===== config.mk =====
export PLATFORM = ihp-sg13g2
export DESIGN_NAME = sixty_four_bit_brentkung
export DESIGN_NICKNAME = d
export VERILOG_FILES = /design/src/rtl/sixty_four_bit_brentkung.sv
export SDC_FILE = /design/constraint.sdc
export NUM_CORES = 1
export LEC_CHECK = 0
export ABC_AREA = 1
export ABC_CLOCK_PERIOD_IN_PS = 5320
export BUFFER_PORTS_ARGS = -buffer_cell sg13g2_buf_4
export CORE_MARGIN = 20
export CORE_UTILIZATION = 40
export CTS_CLUSTER_DIAMETER = 60
export DETAILED_ROUTE_END_ITERATION = 10
export GPL_TIMING_DRIVEN = 0
export MAX_ROUTING_LAYER = Metal4
export PLACE_DENSITY = 0.67
export RECOVER_POWER = 50
export SKIP_LAST_GASP = 1
export SLEW_MARGIN = 0
export SYNTH_ARGS = -nofsm -noshare
export SYNTH_HDL_FRONTEND = slang
export SYNTH_SLANG_ARGS = --single-unit

===== constraint.sdc =====
create_clock -name clk -period 5.32 [get_ports clk]
set_clock_uncertainty 0.2 [all_clocks]
set_input_delay 0.266 -clock clk [delete_from_list [all_inputs] [get_ports clk]]
set_output_delay 0.266 -clock clk [all_outputs]
set_load 0.01 [all_outputs]

===== src/rtl/sixty_four_bit_brentkung.sv =====
// 64-bit Brent-Kung parallel-prefix adder with registered {cout, sum}.
// The adder core is purely combinational; the only state is the output register.
module sixty_four_bit_brentkung (
  input  logic        clk,
  input  logic        rst,
  input  logic [63:0] A,
  input  logic [63:0] B,
  input  logic        cin,
  output logic [63:0] sum,
  output logic        cout
);

  logic [63:0] g_pre;
  logic [63:0] p_pre;
  logic [63:0] g_pfx;
  logic [63:0] p_pfx;
  logic [64:0] carry;

  logic [63:0] sum_d;
  logic [63:0] sum_q;
  logic        cout_d;
  logic        cout_q;

  // Prefix network evaluated in place: at each level the positions that get
  // updated never serve as the right-hand operand of another cell on that level.
  always_comb begin
    int j;
    j     = 0;
    g_pre = A & B;
    p_pre = A ^ B;
    g_pfx = g_pre;
    p_pfx = p_pre;

    // Up-sweep: level k merges spans of 2^k ending at bit i, (i+1) mod 2^k == 0.
    for (int k = 1; k <= 6; k++) begin
      for (int i = 0; i < 64; i++) begin
        if (((i + 1) % (1 << k)) == 0) begin
          j        = i - (1 << (k - 1));
          g_pfx[i] = g_pfx[i] | (p_pfx[i] & g_pfx[j]);
          p_pfx[i] = p_pfx[i] & p_pfx[j];
        end
      end
    end

    // Down-sweep: fill the mid-span positions from the nearest complete prefix.
    for (int k = 5; k >= 1; k--) begin
      for (int i = 0; i < 64; i++) begin
        if ((i >= (1 << k)) && (((i + 1) % (1 << k)) == (1 << (k - 1)))) begin
          j        = i - (1 << (k - 1));
          g_pfx[i] = g_pfx[i] | (p_pfx[i] & g_pfx[j]);
          p_pfx[i] = p_pfx[i] & p_pfx[j];
        end
      end
    end

    // cin enters as c_0 and is folded into every prefix through its group propagate.
    carry[0] = cin;
    for (int i = 0; i < 64; i++) begin
      carry[i + 1] = g_pfx[i] | (p_pfx[i] & cin);
    end

    if (rst) begin
      sum_d  = 64'h0;
      cout_d = 1'b0;
    end else begin
      sum_d  = p_pre ^ carry[63:0];
      cout_d = carry[64];
    end
  end

  always_ff @(posedge clk) begin
    sum_q  <= sum_d;
    cout_q <= cout_d;
  end

  assign sum  = sum_q;
  assign cout = cout_q;

endmodule


==> results of run 1 <==
==> state kept, by name, indices dropped and copies added, names as in the netlist <==
signal and cells:
sum 64, cout 1
==> cell usage after synthesis <==
| master | count | area, sq um |
|---|---|---|
| a21o_1 | 2 | 25.4 |
| a21oi_1 | 56 | 508 |
| a21oi_2 | 2 | 29.0 |
| a221oi_1 | 5 | 72.6 |
| and2_1 | 8 | 72.6 |
| and3_1 | 4 | 50.8 |
| buf_1 | 6 | 43.5 |
| buf_4 | 1 | 14.5 |
| dfrbpq_1 | 65 | 3180 |
| inv_1 | 61 | 332 |
| inv_2 | 5 | 36.3 |
| nand2_1 | 137 | 994 |
| nand2_2 | 12 | 131 |
| nand2b_1 | 5 | 45.4 |
| nand3_1 | 29 | 263 |
| nand4_1 | 3 | 32.7 |
| nor2_1 | 55 | 399 |
| nor2_2 | 1 | 10.9 |
| nor2b_1 | 22 | 200 |
| nor2b_2 | 3 | 38.1 |
| nor3_1 | 26 | 236 |
| o21ai_1 | 34 | 308 |
| or2_1 | 10 | 90.7 |
| tiehi | 1 | 7.26 |
| xor2_1 | 44 | 639 |
==> worst min-delay path by stage <==
stage          slack (ns)      end  startpoint
2_1_floorplan        0.20   sum[0]         cin
3_3_place_gp         0.29  sum[58]     sum[58]
3_5_place_dp         0.29  sum[13]     sum[13]
4_1_cts            0.0004   sum[4]        B[4]
5_1_grt            0.0008   sum[7]        A[7]
6_report             0.02  sum[60]       B[60]
==> routing by layer <==
layer,vias to the layer above,global-route usage [%],part of all wire [%]
Metal3,91,13.2,45
Metal1,2502,-,-
Metal2,2003,20.6,53
Metal4,0,0.0427,2.2
Metal5,-,-,0
==> logic make-up (layout without fill, tap and decap cells) <==
group / after synthesis / after routing / share of synthesized area (%)
xor+xnor: 44 / 44 / 8.23
flops: 65 / 65 / 41.0
simple gates: 315 / 315 / 33.0
compound gates: 99 / 99 / 12.2
buf+inv: 73 / 314 / 5.49
other cells: 1 / 65 / 0.0935
==> power by group through the flow <==
stage,Sequential [uW],Combinational (uW),Clock [uW]
after CTS,735,306,662
after floorplan,749,133,0
after global placement,739,295,0
after detailed placement,740,303,0
after global routing,734,312,685
final,731,281,647
==> layout make-up <==
cell class | instances | area, sq um
Fill cell | 1065 | 7190
Tie cell | 65 | 472
Clock inverter | 15 | 81.6
Clock buffer | 17 | 749
Timing Repair Buffer | 209 | 2630
Sequential cell | 65 | 3180
Multi-Input combinational cell | 458 | 4150
Buffer | 7 | 58.1
Inverter | 66 | 368
==> what timing repair did <==
action | 4_1_cts | 5_1_grt
setup buffers | 0 | 0
hold buffers | 3 | 6
endpoints found under the setup margin | 0 | 0
hold endpoints to repair | 3 | 4
==> metrics by stage <==
step	setup WS, ns	total power, uW	setup TNS [ns]
after global placement	0.748	1030	0
after global routing	-0.0205	1730	-0.0205
after detailed placement	0.555	1040	0
final	0.493	1660	0
after CTS	0.524	1700	0
after floorplan	1.46	882	0
==> metrics, run 1 <==
core area ~0.019 sq mm; num rows 36; most used cell, CP nand3_1; Worst Max-Slew Pin Slew 0.250 ns; Worst slew margin 90.0%; CP delay by family, top simple AND/OR/NAND/NOR gates; fin crit share 90.7%; CTS H-tree lvls 4; critical path endpoint sum[63]; Clock Power Share between 30% and 40%; routability cong. around 0.73; drt initial violations 170; Psw roughly 340 uW; share of layout cells above drive strength 1 between 10% and 20%; CTS max path bufs 2; Hold Slack between 0.02 and 0.025 ns; Avg Inst Size Synth 13.0 sq um; Sw Share between 20% and 30%; Internal roughly 1300 uW; critical path class in2reg; pins over their fanout limit 1; drt pass-1 iters 4; Metal3 WL ~8900 microns; PostCTS Resize Cnt 0; data required time of the critical path about 5.3 ns; Buffers on Ports slightly below 200; vias in the first global route roughly 4400; io pins just under 200; logic gate share of total power about 17%; commonest non-fill, non-tap cell in the layout nand2_1; Cell variety after synth 25; Placed Cells incl. Taps ~860; worst path bufs/invs 2; P_leak between 0.5 and 0.6 uW; Final Net Count around 1000; minimum clock period approximately 4.8 ns; final core utilization 61.9%; Power Density 142 mW/mm^2; crit-path max cell delay 0.35 ns; number of diodes 0; CP startpoint cin; critical path fanouts, max 4; global-route wire length before repair a little under 30000 microns; drt via density approximately 5.1; clock root buffer buf_8; maxcap violations 0; Synth warnings 1; final count of negative-setup-slack endpoints 0; post-route ant nets 0; outcome finished, violations left; synthesis-to-finish area growth 50.5%; VDD IR-drop max 7.17 mV; total congestion overflow 0; CTS sink cnt 65; Die ar. roughly 0.032 sq mm; die height between 150 and 200 microns; Max Slew Vio Count 0; nature of the critical path endpoint register; Fmax ~210 MHz; pin count of the biggest net entering global routing 17; Final Cell Area approximately 0.012 sq mm; synthesized flop and latch total 65; critical path arrival roughly 4.8 ns; non-filler cells, final 902; mapped cell area 0.00776 sq mm; Worst path slowest cell dlygate4sd3_1; Flop pwr share between 40% and 50%; Metal4 wire len about 440 microns; Global Route Usage Sum 11.4%; initial cell density of the core 41.1%; sequential fraction of the synthesis area roughly two fifths; Vias 4596; startpoint class of the critical path input pin; wl on Metal2 about 11000 microns; Stages on worst setup path 40; final hold vios 0; Well-Tap Cells 0; die span in x between 150 and 200 microns; Hold WC Path Type in2reg; Routed WL 19800 microns; antenna violations before repair 0; DRC viols 0; instance count of the mapped netlist 597; WL/cell ~22 microns; Final HPWL DP around 17000 microns; dpl cell area between 0.01 and 0.015 sq mm; failing checks fanout limit; CTS tree built; Worst Hold Path Cells 4; Clock transition at path regs 0.03 ns; CTS Buf Count 17; commonest non-fill, non-tap cells in the layout nand2_1 (137), buf_4 (132), inv_1 (76)
Power figures use the tool's default switching activity.
==> run 2, diff against run 1 <==
--- a/config.mk
+++ b/config.mk
@@ -8,6 +8,7 @@
 export ABC_AREA = 1
 export ABC_CLOCK_PERIOD_IN_PS = 5320
 export BUFFER_PORTS_ARGS = -buffer_cell sg13g2_buf_4
+export CORE_ASPECT_RATIO = 0.5
 export CORE_MARGIN = 20
 export CORE_UTILIZATION = 40
 export CTS_CLUSTER_DIAMETER = 60
@@ -16,6 +17,7 @@
 export MAX_ROUTING_LAYER = Metal4
 export PLACE_DENSITY = 0.67
 export RECOVER_POWER = 50
+export REMOVE_ABC_BUFFERS = 1
 export SKIP_LAST_GASP = 1
 export SLEW_MARGIN = 0
 export SYNTH_ARGS = -nofsm -noshare
==> metrics, run 2 (synthesized netlist as in run 1, its figures left out) <==
dpl cell area 0.0111 sq mm; Buffers on Ports roughly 200; commonest non-fill, non-tap cells in the layout nand2_1 (137), buf_4 (130), inv_1 (76); global-route wire length before repair approximately 29000 microns; CTS max path bufs 2; PostCTS Resize Cnt 0; fin crit share between 80 and 90%; VDD IR-drop max roughly 3.5 mV; die span in x between 200 and 250 microns; data required time of the critical path approximately 5.3 ns; share of layout cells above drive strength 1 18.9%; Vias ~4500; num rows 25; Flop pwr share ~44%; Final WS setup approximately 0.66 ns; Fmax about 210 MHz; die height approximately 140 microns; Metal4 wire len between 300 and 400 microns; CTS H-tree lvls 4; RSZ-0062 raised after global routing false; DRC viols 0; io pins just under 200; Worst path slowest cell dlygate4sd3_1; CTS tree built; Clock transition at path regs ~0.03 ns; Final Net Count around 1000; final core utilization between 60% and 70%; logic gate share of total power 16.8%; commonest non-fill, non-tap cell in the layout nand2_1; Final Cell Area 0.0116 sq mm; total congestion overflow 0; crit-path max cell delay about 0.35 ns; FILL cells 1031; drt pass-1 iters 4; Place WS 0.598 ns; CTS sink cnt between 60 and 70; Routed WL 19300 microns; critical path class in2reg; pin count of the biggest net entering global routing 17; post-route ant nets 0; post-route setup TNS 0 ns; pins over their fanout limit 1; worst path bufs/invs 2; Psw roughly 340 uW; critical path fanouts, max 4; Global Route Usage Sum between 10% and 20%; maxcap violations 0; minimum clock period roughly 4.7 ns; routability cong. about 0.65; Max Slew Vio Count 0; core area around 0.019 sq mm; final hold vios 0; CTS Buf Count 17; Worst slew margin around 91%; Worst Max-Slew Pin Slew between 0.2 and 0.25 ns; max reg flops 64; drt via density around 5; Hold WC Path Type in2reg; Sw Share roughly a fifth; Final HPWL DP approximately 16000 microns; critical path arrival 4.61 ns; failing checks fanout limit; P_leak 0.512 uW; Power Density around 140 mW/mm^2; nature of the critical path endpoint register; outcome finished, violations left; Metal3 WL between 6000 and 7000 microns; Die ar. 0.0328 sq mm; synthesis-to-finish area growth 50.0%; most used cell, CP nand3_1; vias in the first global route around 4500; drt initial violations around 180; clock root buffer buf_8; number of diodes 0; wl on Metal2 12300 microns; Clock Power Share 39.0%; WL/cell between 20 and 25 microns; startpoint class of the critical path input pin; CP delay by family, top simple AND/OR/NAND/NOR gates; antenna violations before repair 0; Internal ~1300 uW; initial cell density of the core a little over two fifths; Well-Tap Cells 0; final count of negative-setup-slack endpoints 0
-- run 2: cell count changes in the layout (fill, tap and decap cells not counted), sizes merged --
cell         change
dlygate4sd3      -2
dlygate4sd2      +2
buf              -3
-- run 2: path summary, 6_finish.rpt --
kind | start | endpoint | slack, ns | cells after the start
worst max-delay path | B[2] | cout | 0.66 | 38
worst min-delay path | B[6] | sum[6] | 0.03 | 4
-- run 2: power by group through the flow --
stage,clock network (uW),logic (uW),registers [uW]
6_report,645,277,731
4_1_cts,660,307,735
5_1_grt,682,309,734
3_3_place_gp,0,296,738
2_1_floorplan,0,131,749
3_5_place_dp,0,301,740
-- run 2: timing repair --
item / in CTS / in global routing
hold buffers: 7 / 0
setup buffers: 0 / 1
setup endpoints to repair: 0 / 2
endpoints found under the hold margin: 5 / 0
-- run 2: area by class of cell --
class,count,area (sq um),area share (%)
Timing Repair Buffer,213,2650,22.7
Sequential cell,65,3180,27.3
Clock inverter,15,81.6,0.701
Clock buffer,17,749,6.43
Multi-Input combinational cell,458,4150,35.6
Inverter,66,368,3.16
Tie cell,65,472,4.05
-- run 2: worst min-delay path: stages --
cell and delay [ns]:
buf_4 0.06, xor2_1 0.07, a21oi_1 0.05, nor3_1 0.04
-- run 2: stage by stage --
stage | power [uW] | instances | hold WS, ns
2_1_floorplan | 880 | 654 | 0.119
3_3_place_gp | 1030 | 849 | 0.275
3_5_place_dp | 1040 | 859 | 0.280
4_1_cts | 1700 | 898 | 0.000168
5_1_grt | 1720 | 899 | 0.0250
6_report | 1650 | 899 | 0.0263
-- run 2: metal layers --
layer / part of all wire [%] / up-vias / GRT usage (%)
Metal5: 0 / - / -
Metal4: 1.9 / 0 / 0
Metal3: 35 / 53 / 10.4
Metal2: 64 / 1963 / 22.2
Metal1: - / 2497 / -
==> run 3, diff against run 2 <==
--- a/config.mk
+++ b/config.mk
@@ -6,7 +6,7 @@
 export NUM_CORES = 1
 export LEC_CHECK = 0
 export ABC_AREA = 1
-export ABC_CLOCK_PERIOD_IN_PS = 5320
+export ABC_CLOCK_PERIOD_IN_PS = 3800
 export BUFFER_PORTS_ARGS = -buffer_cell sg13g2_buf_4
 export CORE_ASPECT_RATIO = 0.5
 export CORE_MARGIN = 20
@@ -15,7 +15,7 @@
 export DETAILED_ROUTE_END_ITERATION = 10
 export GPL_TIMING_DRIVEN = 0
 export MAX_ROUTING_LAYER = Metal4
-export PLACE_DENSITY = 0.67
+export PLACE_DENSITY = 0.7
 export RECOVER_POWER = 50
 export REMOVE_ABC_BUFFERS = 1
 export SKIP_LAST_GASP = 1
==> constraint.sdc (replaced) <==
create_clock -name clk -period 3.8 [get_ports clk]
set_clock_uncertainty 0.2 [all_clocks]
set_input_delay 0.19 -clock clk [delete_from_list [all_inputs] [get_ports clk]]
set_output_delay 0.19 -clock clk [all_outputs]
set_load 0.01 [all_outputs]
==> metrics, run 3 (synthesized netlist as in run 1, its figures left out) <==
outcome finished, violations left; failing checks fanout limit, setup timing; die height ~140 microns; CTS H-tree lvls 4; gr busiest metal Metal2; commonest non-fill, non-tap cell in the layout buf_1; Final HPWL DP around 17000 microns; num rows 25; Worst path slowest cell nand4_1; Hold WC Path Type in2reg; drt initial violations around 350; Global Route Usage Sum about 13%; Metal3 WL 7320 microns; drt via density roughly 5; RSZ-0062 raised after global routing true; Buffers on Ports between 150 and 200; data required time of the critical path roughly 3.8 ns; commonest non-fill, non-tap cells in the layout buf_1 (136), nand2_1 (134), buf_4 (131); max reg flops 64; Sw Share 20.7%; Clock Power Share a little under two fifths; Routed WL 23100 microns; Max Slew Vio Count 0; io pins slightly below 200; nature of the critical path endpoint register; number of diodes 0; Flop pwr share a little over two fifths; Die ar. between 0.03 and 0.04 sq mm; CP delay by family, top simple AND/OR/NAND/NOR gates; P_leak 0.430 uW; pin count of the biggest net entering global routing 17; CTS max path bufs 2; GR Layer Usage Metal4 0.967%; Vias about 5300; crit-path max cell delay between 0.15 and 0.2 ns; drt pass-1 iters 4; DRC viols 0; fin crit share 106%; vias in the first global route 5244; Well-Tap Cells 0; Fmax 248 MHz; Final Net Count 1183; total congestion overflow 0; initial cell density of the core 41.7%; share of layout cells above drive strength 1 ~17%; wl on Metal2 14500 microns; CTS sink cnt 65; Internal between 1500 and 2000 uW; critical path arrival between 4 and 5 ns; critical path class in2reg; worst path bufs/invs 2; Worst Max-Slew Pin Slew roughly 0.22 ns; most used cell, CP nand3_1; VDD IR-drop max around 2.7 mV; Clock transition at path regs about 0.030 ns; Total Power roughly 2400 uW; logic gate share of total power between 20% and 30%; minimum clock period between 4 and 5 ns; post-route ant nets 0; WL/cell around 22 microns; Metal2 Usage GRT between 20% and 30%; post-route setup TNS -1.07 ns; pins over their fanout limit 1; critical path fanouts, max 3; Psw about 500 uW; Metal3 global-route usage 11.2%; die span in x around 240 microns; Metal4 wire len between 1000 and 1500 microns; Worst slew margin approximately 90%; CTS tree built; CTS Buf Count 17; routability cong. 0.625; final hold vios 0; antenna violations before repair 0; core area approximately 0.019 sq mm; startpoint class of the critical path input pin; synthesis-to-finish area growth 77.5%; global-route wire length before repair between 30000 and 40000 microns; maxcap violations 0; clock root buffer buf_8; Final WS setup -0.240 ns; final count of negative-setup-slack endpoints 7; Power Density 177 mW/mm^2
run 3: path summary, 6_finish.rpt:
| kind | start | end | slack, ns | cells after the start |
|---|---|---|---|---|
| max | A[0] | sum[63] | -0.24 | 41 |
| min | B[32] | sum[33] | 0.005 | 4 |
run 3: power groups by stage:
stage / Combinational, uW / Sequential, uW / Clock [uW]
final: 516 / 1020 / 902
after global routing: 567 / 1030 / 948
after CTS: 535 / 1030 / 922
after detailed placement: 422 / 1040 / 0
after global placement: 413 / 1030 / 0
after floorplan: 183 / 1050 / 0
run 3: layout make-up:
| class | count | area, sq um |
|---|---|---|
| Clock buffer | 17 | 749 |
| Clock inverter | 15 | 81.6 |
| Fill cell | 837 | 4820 |
| Inverter | 66 | 376 |
| Multi-Input combinational cell | 458 | 4160 |
| Sequential cell | 65 | 3180 |
| Tie cell | 65 | 472 |
| Timing Repair Buffer | 379 | 4750 |
run 3: through the flow:
step	cells	setup slack (ns)	hold slack (ns)	cell area, sq um	util (%)
CTS	1061	-0.00948	0.000200	14100	75.6
global route	1065	-0.726	0.00730	13800	74.1
global placement	849	-0.717	0.204	11000	59.2
floorplan	654	0.0135	0.0427	8170	-
detailed placement	859	-0.889	0.203	11100	59.5
finish	1065	-0.240	0.00542	13800	74.1
run 3: what timing repair did:
action | in CTS | in global routing
pin swaps | 1 | 19
endpoints found under the hold margin | 50 | 0
endpoints found under the setup margin | 7 | 12
setup buffers | 69 | 28
resized for setup | 0 | 12
cloned | 0 | 0
hold buffers | 101 | 0
run 3: tightest hold or removal path, delay by kind of cell:
kind,cells,cell delay (ns)
buf+inv,1,0.07
simple gates,2,0.13
compound gates,1,0.07
run 3: routing by layer:
layer | share of wire (%) | up-vias
Metal5 | 0 | -
Metal4 | 5.7 | 0
Metal3 | 32 | 164
Metal2 | 63 | 2334
Metal1 | - | 2833
